<file path="src/rtl/pwm_dynamic_multi.sv">
// Multi-channel PWM on a shared prescaled time base; duty writes land in shadow registers and
// are promoted to the active set only at the period wrap. Optional: PWM_DYNAMIC_MULTI_FADE_EN.
module pwm_dynamic_multi #(
  parameter int unsigned CHANNELS = 4,
  parameter int unsigned RES      = 8,
  parameter int unsigned PRESCALE = 100000,
  parameter int unsigned CH_W     = 2
) (
  input  logic                clock,
  input  logic                reset_n,
  input  logic [CHANNELS-1:0] enable,
  input  logic                wr_en,
  input  logic [CH_W-1:0]     wr_ch,
  input  logic [RES-1:0]      wr_duty,
  output logic [CHANNELS-1:0] pwm,
  output logic                period_start
);

  localparam int unsigned    PW         = (PRESCALE > 1) ? $clog2(PRESCALE) : 1;
  localparam logic [PW-1:0]  PRESC_LAST = PW'(PRESCALE - 1);
  // Counter stops at 2^RES-2 so that duty 2^RES-1 is high for the whole period.
  localparam logic [RES-1:0] CNT_LAST   = {{(RES - 1){1'b1}}, 1'b0};

  logic [PW-1:0]       presc_q, presc_d;
  logic [RES-1:0]      cnt_q, cnt_d;
  logic [RES-1:0]      shadow_q [CHANNELS];
  logic [RES-1:0]      shadow_d [CHANNELS];
  logic [RES-1:0]      active_q [CHANNELS];
  logic [RES-1:0]      active_d [CHANNELS];
  logic [CHANNELS-1:0] pwm_d;
  logic                tick, wrap;

  assign tick = (presc_q == PRESC_LAST);
  assign wrap = tick && (cnt_q == CNT_LAST);

  always_comb begin
    presc_d = tick ? '0 : presc_q + PW'(1);
    cnt_d   = cnt_q;
    if (tick) begin
      cnt_d = wrap ? '0 : cnt_q + RES'(1);
    end
    for (int i = 0; i < CHANNELS; i++) begin
      // Out-of-range channel selects match no index and are dropped.
      shadow_d[i] = shadow_q[i];
      if (wr_en && (wr_ch == CH_W'(i))) begin
        shadow_d[i] = wr_duty;
      end
      active_d[i] = active_q[i];
      if (wrap) begin
`ifdef PWM_DYNAMIC_MULTI_FADE_EN
        if (active_q[i] < shadow_q[i]) begin
          active_d[i] = active_q[i] + RES'(1);
        end else if (active_q[i] > shadow_q[i]) begin
          active_d[i] = active_q[i] - RES'(1);
        end
`else
        active_d[i] = shadow_q[i];
`endif
      end
      pwm_d[i] = enable[i] && (cnt_q < active_q[i]);
    end
  end

  always_ff @(posedge clock) begin
    if (!reset_n) begin
      presc_q      <= '0;
      cnt_q        <= '0;
      pwm          <= '0;
      period_start <= 1'b0;
      for (int i = 0; i < CHANNELS; i++) begin
        shadow_q[i] <= '0;
        active_q[i] <= '0;
      end
    end else begin
      presc_q      <= presc_d;
      cnt_q        <= cnt_d;
      pwm          <= pwm_d;
      period_start <= wrap;
      for (int i = 0; i < CHANNELS; i++) begin
        shadow_q[i] <= shadow_d[i];
        active_q[i] <= active_d[i];
      end
    end
  end

endmodule

</file>
<file path="config.mk">
export PLATFORM = asap7
export DESIGN_NAME = pwm_dynamic_multi
export DESIGN_NICKNAME = d
export VERILOG_FILES = /design/src/rtl/pwm_dynamic_multi.sv
export SDC_FILE = /design/constraint.sdc
export NUM_CORES = 1
export LEC_CHECK = 0
export ABC_AREA = 0
export BUFFER_PORTS_ARGS = -buffer_cell BUFx2_ASAP7_75t_R
export CAP_MARGIN = 20
export CORE_MARGIN = 2
export CORE_UTILIZATION = 61
export CORNER = TC
export DETAILED_ROUTE_END_ITERATION = 10
export GPL_ROUTABILITY_DRIVEN = 0
export HOLD_SLACK_MARGIN = 12.0
export PLACE_DENSITY = 0.93
export SYNTH_ARGS = -nofsm -noshare
export SYNTH_HDL_FRONTEND = slang
export SYNTH_SLANG_ARGS = --single-unit
</file>
<file path="constraint.sdc">
# times in ps, capacitances in fF
create_clock -name clock -period 400 [get_ports clock]
set_clock_uncertainty 20 [all_clocks]
set_input_delay 80 -clock clock [delete_from_list [all_inputs] [get_ports clock]]
set_output_delay 80 -clock clock [all_outputs]
set_load 2 [all_outputs]
</file>
# [Word-level counts from Yosys, hierarchy flattened]
# Memories as Yosys holds them, arrays and structs flattened.
# Index checks and enable logic that the tools add are counted.
[totals] ff_bits=30 ramBits=64 inputBits=17 word_cells=56 mem_count=2
[op_classes] n_addsub=2 n_lt_le_gt_ge=4 n_eq_ne=5 muxes=19 n_bitwise=9 n_reduce_logical=11
[mem_list] memory="active_q" depth=4 word_bits=8 read_ports=4 rd_ports_with_merged_regs=0 write_ports=4 line="28" rtl="logic [RES-1:0] active_q [CHANNELS];"
[mem_list] memory="shadow_q" depth=4 word_bits=8 read_ports=4 rd_ports_with_merged_regs=0 write_ports=4 line="26" rtl="logic [RES-1:0] shadow_q [CHANNELS];"
[op_table] op="8-bit two-way mux" count=17
[op_table] op="8-bit < comparator" count=4
[op_table] op="17-bit by 1-bit adder with 17-bit output, second input constant" count=1
[op_table] op="17-bit == test, second input constant" count=1
[op_table] op="1-bit logical AND" count=9
[op_table] op="8-bit by 1-bit adder with 8-bit output, second input constant" count=1
[op_table] op="8-bit == test, second input constant" count=1
[op_table] op="1-bit OR" count=8
[op_table] op="2-bit == test, second input constant" count=2
[op_table] op="2-bit by 1-bit == test with 1-bit output, second input constant" count=1
[op_table] op="2-bit logical NOT" count=1
[op_table] op="1-bit two-way mux" count=2
[op_table] op="2-bit OR reduction" count=1
[op_table] op="1-bit NOT" count=1

# [Longest topological paths before layout]
# Gate-level depths: netlist of the first run.
[logic_depth] depth_word=4 depth_mapped=8 mapped_depth_nobuf=5

# [Worst setup path before layout of the first run]
# No wires, ideal clock.
[synth_timing] path_kind="flip-flop to flip-flop" start="register presc_q[0]" end="memory active_q[0][6]" setup_time_ps=20.1 arrival_time_ps=320.7 slack_ps=39.2 path_stages_with_launch=9 synth_period_minus_slack_ps=360.8 path_cell_list="DFFHQNx1 > OR5x1 > BUFx3 > OR5x1 > OR3x1 > BUFx6f > NOR2x1 > BUFx4f > OA211x2"
[synth_lines] item="from (decl)" line="24" rtl="logic [PW-1:0] presc_q, presc_d;"
[synth_lines] item="from (signal assigned)" line="75" rtl="presc_q <= presc_d;"
[synth_lines] item="to (decl)" line="28"

==> flow_metrics.py, run 1 <==
metrics = {
    "drt": {
        "routed_via_density": 7.36,
        "drc": 0,
        "ant_nets": 0,
        "dr_total_vias": 4248,
        "wl_per_cell_um": 1.86,
        "wirelength_mm": 1.07,
        "firstDrtPassIters": 5,
        "drtIter0Drc": 95,
    },
    "synthesis": {
        "avgSynthCellArea_um2": 0.133,
        "synth_warnings": 1,
        "syn-num-nets": 497,
        "ys_seq_elements": 94,
        "ys_types": 28,
        "async_reset_ff_share_pct": 0,
        "seq_area_frac_synth_pct": 43.0,
        "synth_ff_type": "DFFHQNx1",
        "synthesis.area_um2": 63.7,
        "netlist_instances": 480,
    },
    "pwr": {
        "p_clk_share_pct": 33.5,
        "ir_drop_v": 0.00260,
        "power.density_nw_per_um2": 6990,
        "power.total_mw": 0.476,
        "p_comb_share_pct": 6.2,
        "swShare_pct": 25.1,
        "power.internal_mw": 0.356,
        "leakage_nw": 62.1,
        "power_switching_mw": 0.119,
        "seqPwrFrac_pct": 60.4,
    },
    "worst_setup_path": {
        "rr_endpoint": "active_q[3][0]",
        "r2r_start": "presc_q[0]",
        "required_ps": 449,
        "end_kind": "flip-flop",
        "crit_type": "reg2reg",
        "worstRegToRegCells": 6,
        "critPathLaunchType": "flip-flop",
        "crit_fanout": 37,
        "crit_arrival_ps": 409,
        "regToRegSetupSlack_ps": 39,
    },
    "run_status": {
        "outcome": "completed",
    },
    "final_layout": {
        "fin_nets": 515,
        "area_delta_synth_final_pct": 6.80,
        "final_common_cell": "DFFHQNx1",
        "diodes": 0,
        "multi_input_area_um2": 30.5,
        "mostFrequentLayoutCells": "DFFHQNx1, INVx1, OA211x2",
        "seq_area_um2": 27.4,
        "nFillCells": 486,
        "drive_gt1_share_pct": 32.0,
        "final_cell_count_no_fill": 577,
    },
    "floorplanning": {
        "die_height_um": 14.2,
        "die_x_um": 14.2,
        "io_pins": 22,
        "core_um2": 101,
        "rows": 37,
        "start_util_pct": 62.8,
        "die-area_um2": 202,
    },
    "min_path": {
        "hp-class": "in2reg",
        "hold-path-cell-count": 2,
        "worst_hold_startpoint": "wr_duty[1]",
        "hold_path_end": "shadow_q[0][1]",
    },
    "cts": {
        "numCtsBuffers": 9,
        "cts.htree.levels": 3,
        "post_cts_resized": 0,
        "cts_buffer_depth": 2,
        "clock_sinks": 94,
        "cts-root-buf": "BUFx2",
        "cts_tree": "built",
        "clk_pin_slew_ps": 48,
        "clk_latency_ps": 70,
    },
    "timing": {
        "hold_viol": 0,
        "setup_viol": 0,
        "slew_headroom_pct": 56.5,
        "grt_setup_unrepaired": "no",
        "slew_violations": 0,
        "fin_crit_sh_pct": 90.2,
        "timing.fmax_mhz": 2770,
        "fin_setup_tns_ps": 0,
        "tightestPinTransition_ps": 139,
        "fin_crit_ps": 361,
    },
    "global_route": {
        "grt_overflow": 0,
        "grt_max_degree": 38,
        "grt_usage_pct": 6.49,
        "grt_pass1_vias": 3761,
        "grt_pass1_wl_mm": 1.75,
    },
    "placed_design": {
        "port-buffer-count": 21,
        "dp_hpwl_um": 770,
        "dp_cells": 554,
    },
    "run": {
        "drv_cap": 0,
    },
}
-- critical path: stages, from the launching register on --
cell and delay, ps:
DFFHQNx1 75, OR5x1 50, OR5x1 54, OR3x1 41, BUFx6f 33, OR3x1 36
OA211x2 35
-- flip-flops by register name (all words and copies together), names as in the netlist --
name,cells
active_q,32
cnt_q,8
period_start,1
presc_q,17
pwm,4
shadow_q,32
-- worst max-delay path by stage --
stage | from | to | cells after the start
CTS | presc_q[0] | cnt_q[5] | 6
global placement | presc_q[0] | presc_q[16] | 6
finish | presc_q[0] | active_q[3][0] | 6
floorplan | presc_q[0] | active_q[0][6] | 8
global route | presc_q[0] | cnt_q[5] | 6
detailed placement | presc_q[0] | presc_q[16] | 6
-- per-stage QoR --
stage | cell area, µm² | hold slack (ps) | setup slack, ps | util, %
6_report | 68.0 | 17.3 | 39.3 | 67.1
3_3_place_gp | 65.8 | 40.1 | 58.0 | 64.9
5_1_grt | 68.0 | 12.8 | 40.1 | 67.1
4_1_cts | 67.5 | 15.6 | 48.3 | 66.6
3_5_place_dp | 65.8 | 39.8 | 53.8 | 64.9
2_1_floorplan | 63.7 | 38.6 | 39.2 | -
-- power groups by stage --
stage	combinational [mW]	sequential (mW)	clock [mW]
after detailed placement	0.0278	0.300	0
after CTS	0.0280	0.287	0.159
after global placement	0.0273	0.300	0
final	0.0293	0.287	0.159
after floorplan	0.0232	0.300	0
after global routing	0.0309	0.288	0.167
-- cells by family after synthesis --
| kind of cell | Yosys count | share of synthesized area [%] |
|---|---|---|
| XOR/XNOR | 14 | 3.53 |
| flip-flops | 94 | 43.0 |
| buffers and inverters | 104 | 9.04 |
| AND/OR/NAND/NOR | 145 | 20.4 |
| AO/OA/AOI/OAI | 123 | 23.9 |
-- cell usage after synthesis (8+ instances only) --
cell / count / area (µm²)
AND3x1: 18 / 1.57
AO21x1: 12 / 1.05
AO22x1: 8 / 1.05
AOI211x1: 8 / 1.40
BUFx2: 26 / 1.90
DFFHQNx1: 94 / 27.4
INVx1: 71 / 3.11
NAND2x1: 51 / 4.46
OA211x2: 62 / 7.23
OA21x2: 9 / 0.919
OAI21x1: 9 / 1.05
OR2x2: 9 / 0.787
OR3x1: 38 / 3.32
OR4x1: 9 / 0.919
XNOR2x2: 11 / 1.76
-- layer usage --
layer	GRT usage [%]	wire length, µm
M2	15.2	443
M3	12.7	525
M4	1.91	83
M5	1.83	18
M6	0	0
M7	0	0
-- cell type report --
class | count | area share [%]
multi-input cells | 282 | 44.9
well taps | 74 | 3.17
inverters | 71 | 4.57
clock buffers | 11 | 1.78
clock inverters | 5 | 0.686
flip-flops and latches | 94 | 40.3
repair buffers | 40 | 4.63
-- repair_timing --
action,in CTS,in global routing
hold buffers,0,7
setup buffers,0,0
hold endpoints to repair,0,23
Note: power is estimated with default switching activity, not from simulation.
==> inputs of run 2 (changes only) <==
CORE_ASPECT_RATIO = 0.5   (was not set)
==> run 2 against run 1 <==
Against the previous run:
- clock power is 8% higher
- via count is 1.1% lower
- non-clock buffer count is 11 lower
- largest cell class unchanged
==> flow_metrics.py, run 2 (synthesized netlist as in run 1, its figures left out) <==
metrics = {
    "floorplanning": {
        "rows": 26,
        "die-area_um2": 207,
        "die_x_um": 18.5,
        "die_height_um": 11.2,
        "core_um2": 101,
        "io_pins": 22,
        "start_util_pct": 63.2,
    },
    "pwr": {
        "leakage_nw": 61.6,
        "power.density_nw_per_um2": 7280,
        "ir_drop_v": 0.00198,
    },
    "timing": {
        "fin_crit_sh_pct": 89.1,
        "fin_crit_ps": 356,
        "setup_slack_ps": 43.8,
        "grt_setup_unrepaired": "no",
        "timing.fmax_mhz": 2810,
        "slew_violations": 0,
        "slew_headroom_pct": 55.5,
        "hold_viol": 0,
        "tightestPinTransition_ps": 142,
        "fin_setup_tns_ps": 0,
        "setup_viol": 0,
    },
    "drt": {
        "wirelength_mm": 1.05,
        "drtIter0Drc": 187,
        "wl_m4_um": 109,
        "wl_m3_um": 487,
        "routed_via_density": 7.73,
        "wl_per_cell_um": 1.93,
        "wl_m2_um": 422,
        "firstDrtPassIters": 4,
        "ant_nets": 0,
        "dr_total_vias": 4200,
        "drc": 0,
    },
    "run": {
        "drv_cap": 0,
    },
    "cts": {
        "numCtsBuffers": 9,
        "cts.htree.levels": 3,
        "clock_sinks": 94,
        "cts_buffer_depth": 2,
        "cts_tree": "built",
        "cts-root-buf": "BUFx4",
        "ctsHoldBuffers": 0,
        "clk_latency_ps": 66,
        "post_cts_resized": 0,
        "clk_pin_slew_ps": 29,
        "post_cts.repair.setup_buffers": 0,
    },
    "final_layout": {
        "diodes": 0,
        "mostFrequentLayoutCells": "DFFHQNx1, INVx1, OA211x2",
        "drive_gt1_share_pct": 30.3,
        "reg_top3": "active_q x32, shadow_q x32, presc_q x17",
        "area_delta_synth_final_pct": 5.22,
        "fin_nets": 504,
        "final_core_util_pct": 66.5,
        "final_common_cell": "DFFHQNx1",
    },
    "worst_setup_path": {
        "crit_arrival_ps": 398,
        "crit_type": "reg2reg",
        "end_kind": "flip-flop",
        "required_ps": 441,
        "crit_fanout": 37,
        "critPathLaunchType": "flip-flop",
        "worstRegToRegCells": 6,
    },
    "min_path": {
        "hold-path-cell-count": 2,
        "hp-class": "in2reg",
    },
    "global_route": {
        "grt_max_degree": 63,
        "grt_util_m4_pct": 2.07,
        "grt_overflow": 0,
        "grtUsagem3_pct": 11.7,
        "grt_pass1_wl_mm": 1.73,
        "grt.busiest_layer": "M2",
        "grt_usage_pct": 6.25,
        "grt_pass1_vias": 3789,
        "grt.m2_usage_pct": 14.7,
    },
    "placed_design": {
        "post-place-ws_ps": 53.8,
        "port-buffer-count": 21,
        "dp_hpwl_um": 742,
    },
    "run_status": {
        "outcome": "completed",
    },
}
-- run 2: cell count changes in the layout (fill, tap and decap cells not counted), sizes merged --
cell,delta
INV,-1
CKINVDC,+1
BUF,-12
-- run 2: path summary, 6_finish.rpt --
check / startpoint / endpoint / slack (ps)
worst max-delay path: presc_q[0] / active_q[2][3] / 44
worst min-delay path: wr_duty[1] / shadow_q[3][1] / 25
worst max register to register: presc_q[0] / active_q[2][3] / 44
worst min register to register: shadow_q[0][7] / active_q[0][7] / 37
-- run 2: cell type report --
| type | count | area [µm²] |
|---|---|---|
| fillers | 444 | 33.8 |
| flip-flops and latches | 94 | 27.4 |
| repair buffers | 29 | 2.41 |
| clock buffers | 10 | 1.36 |
| inverters | 71 | 3.11 |
| well taps | 52 | 1.52 |
| multi-input cells | 282 | 30.5 |
| clock inverters | 5 | 0.700 |
-- run 2: through the flow --
step | area, µm² | hold WS, ps | power, mW | std cells
floorplan | 63.7 | 38.6 | 0.323 | 480
CTS | 67.0 | 24.2 | 0.489 | 543
finish | 67.0 | 25.4 | 0.488 | 543
global placement | 65.0 | 40.6 | 0.328 | 528
detailed placement | 65.0 | 40.4 | 0.328 | 528
global route | 67.0 | 21.1 | 0.498 | 543
-- run 2: worst max-delay path, stage by stage, from the launching register on --
cell	delay, ps
DFFHQNx1	71
OR5x1	50
OR5x1	54
OR3x1	39
BUFx6f	32
OR3x1	37
OA211x2	36
-- run 2: layer usage --
metal	up-vias	share of wire, %
M7	-	0
M6	0	0
M5	0	2.7
M4	21	10
M3	255	47
M2	2246	40
M1	1678	-
-- run 2: power by group --
| part | internal (mW) | total (mW) | switching [mW] |
|---|---|---|---|
| clock | 0.0731 | 0.171 | 0.0982 |
| sequential | 0.283 | 0.288 | 0.00479 |
| combinational | 0.0135 | 0.0282 | 0.0146 |
==> inputs of run 3 (changes only) <==
CTS_CLUSTER_SIZE = 10   (was not set)
RECOVER_POWER = 50   (was not set)
==> run 3 against run 2 <==
Against the previous run:
- cell area is essentially flat
- combinational power is essentially flat
- sequential share of layout area is essentially flat
- fmax grew 0.47%
- clock power is essentially flat
- non-clock buffer count is the same
- die area is the same
- via count is essentially flat
- wire length is essentially flat
- critical path depth is the same
- flip-flop and latch count is the same
- final cell count is the same
- critical path type unchanged
- critical endpoint unchanged
==> flow_metrics.py, run 3 (synthesized netlist as in run 1, its figures left out) <==
metrics = {
    "floorplanning": {
        "io_pins": 22,
        "die_height_um": 11.2,
        "die-area_um2": 207,
        "die_x_um": 18.5,
        "core_um2": 101,
        "rows": 26,
        "start_util_pct": 63.2,
    },
    "worst_setup_path": {
        "crit_type": "reg2reg",
        "cpPeakStageDelay_ps": 71,
        "required_ps": 441,
        "crit_fanout": 37,
        "rr_endpoint": "active_q[2][3]",
        "crit_arrival_ps": 396,
        "regToRegSetupSlack_ps": 45,
        "worstRegToRegCells": 6,
        "end_kind": "flip-flop",
        "slowest_stage": "DFFHQNx1",
        "r2r_start": "presc_q[0]",
        "cp_cell_sequence": "OR5x1, OR5x1, OR3x1, BUFx6f, OR3x1, OA211x2",
        "critPathLaunchType": "flip-flop",
    },
    "pwr": {
        "power.density_nw_per_um2": 7280,
        "power.total_mw": 0.487,
        "ir_drop_v": 0.00198,
        "leakage_nw": 61.5,
    },
    "drt": {
        "dr_total_vias": 4201,
        "ant_nets": 0,
        "drtIter0Drc": 189,
        "routed_via_density": 7.74,
        "drc": 0,
        "wirelength_mm": 1.05,
        "firstDrtPassIters": 4,
        "wl_per_cell_um": 1.93,
    },
    "final_layout": {
        "diodes": 0,
        "area_delta_synth_final_pct": 5.20,
        "design_area_um2": 67.0,
        "fin_nets": 504,
        "drive_gt1_share_pct": 30.3,
        "final_common_cell": "DFFHQNx1",
        "final_core_util_pct": 66.4,
        "reg_top3": "active_q x32, shadow_q x32, presc_q x17",
        "mostFrequentLayoutCells": "DFFHQNx1, INVx1, OA211x2",
    },
    "cts": {
        "clk_latency_ps": 66,
        "cts_tree": "built",
        "cts.htree.levels": 3,
        "ctsHoldBuffers": 0,
        "post_cts.repair.setup_buffers": 0,
        "clk_pin_slew_ps": 29,
        "cts_buffer_depth": 2,
        "numCtsBuffers": 9,
        "cts-root-buf": "BUFx4",
        "post_cts_resized": 0,
        "clock_sinks": 94,
    },
    "global_route": {
        "grt_max_degree": 63,
        "grt_overflow": 0,
        "grt_usage_pct": 6.25,
        "grt_util_m4_pct": 2.07,
        "grt_pass1_vias": 3789,
        "grtUsagem3_pct": 11.7,
        "grt.m2_usage_pct": 14.7,
        "grt_pass1_wl_mm": 1.73,
        "grt.busiest_layer": "M2",
    },
    "timing": {
        "setup_viol": 0,
        "setup_slack_ps": 45.4,
        "hold_viol": 0,
        "slew_violations": 0,
        "slew_headroom_pct": 55.5,
        "grt_setup_unrepaired": "no",
        "tightestPinTransition_ps": 142,
        "fin_setup_tns_ps": 0,
        "timing.fmax_mhz": 2820,
        "fin_crit_sh_pct": 88.6,
        "fin_crit_ps": 355,
    },
    "run": {
        "drv_cap": 0,
    },
    "min_path": {
        "hold-path-cell-count": 2,
        "hp-class": "in2reg",
        "hold_path_end": "shadow_q[3][1]",
        "worst_hold_startpoint": "wr_duty[1]",
    },
    "placed_design": {
        "post-place-ws_ps": 53.8,
        "port-buffer-count": 21,
        "placed_area_um2": 65.0,
        "dp_hpwl_um": 742,
    },
    "run_status": {
        "outcome": "completed",
    },
}
[run 3: changes by cell type in the layout (fill, tap and decap cells not counted)]
cell and delta:
BUFx2 +1, BUFx3 -1
[run 3: worst max-delay path by stage]
stage / start / cells past startpoint / end
floorplan: presc_q[0] / 8 / active_q[0][6]
global placement: presc_q[0] / 6 / presc_q[16]
detailed placement: presc_q[0] / 6 / presc_q[16]
CTS: presc_q[0] / 6 / presc_q[16]
global route: presc_q[0] / 6 / presc_q[16]
finish: presc_q[0] / 6 / active_q[2][3]
[run 3: through the flow]
step | hold slack (ps) | std cells
3_5_place_dp | 40.4 | 528
5_1_grt | 21.1 | 543
6_report | 25.5 | 543
4_1_cts | 24.2 | 543
3_3_place_gp | 40.6 | 528
2_1_floorplan | 38.6 | 480
[run 3: cell type report]
class                   count  area, µm²
repair buffers             29       2.39
multi-input cells         282       30.5
clock buffers              10       1.36
inverters                  71       3.11
well taps                  52       1.52
flip-flops and latches     94       27.4
fillers                   445       33.8
clock inverters             5      0.700
[run 3: worst max-delay path, delay by kind of cell, from the launching register on]
kind | cells | cell delay [ps]
and+or+nand+nor | 4 | 179
DFF | 1 | 71
AOI/OAI and AO/OA | 1 | 36
buffers and inverters | 1 | 32
[run 3: layer usage]
| metal | up-vias | wire (µm) |
|---|---|---|
| M4 | 24 | 111 |
| M1 | 1678 | - |
| M6 | 0 | 0 |
| M2 | 2243 | 420 |
| M5 | 0 | 30 |
| M3 | 256 | 483 |
| M7 | - | 0 |
[run 3: power breakdown]
group | leakage (nW) | switching, mW | internal (mW)
combinational | 38.4 | 0.0146 | 0.0135
sequential | 20.7 | 0.00479 | 0.283
clock | 2.38 | 0.0980 | 0.0731
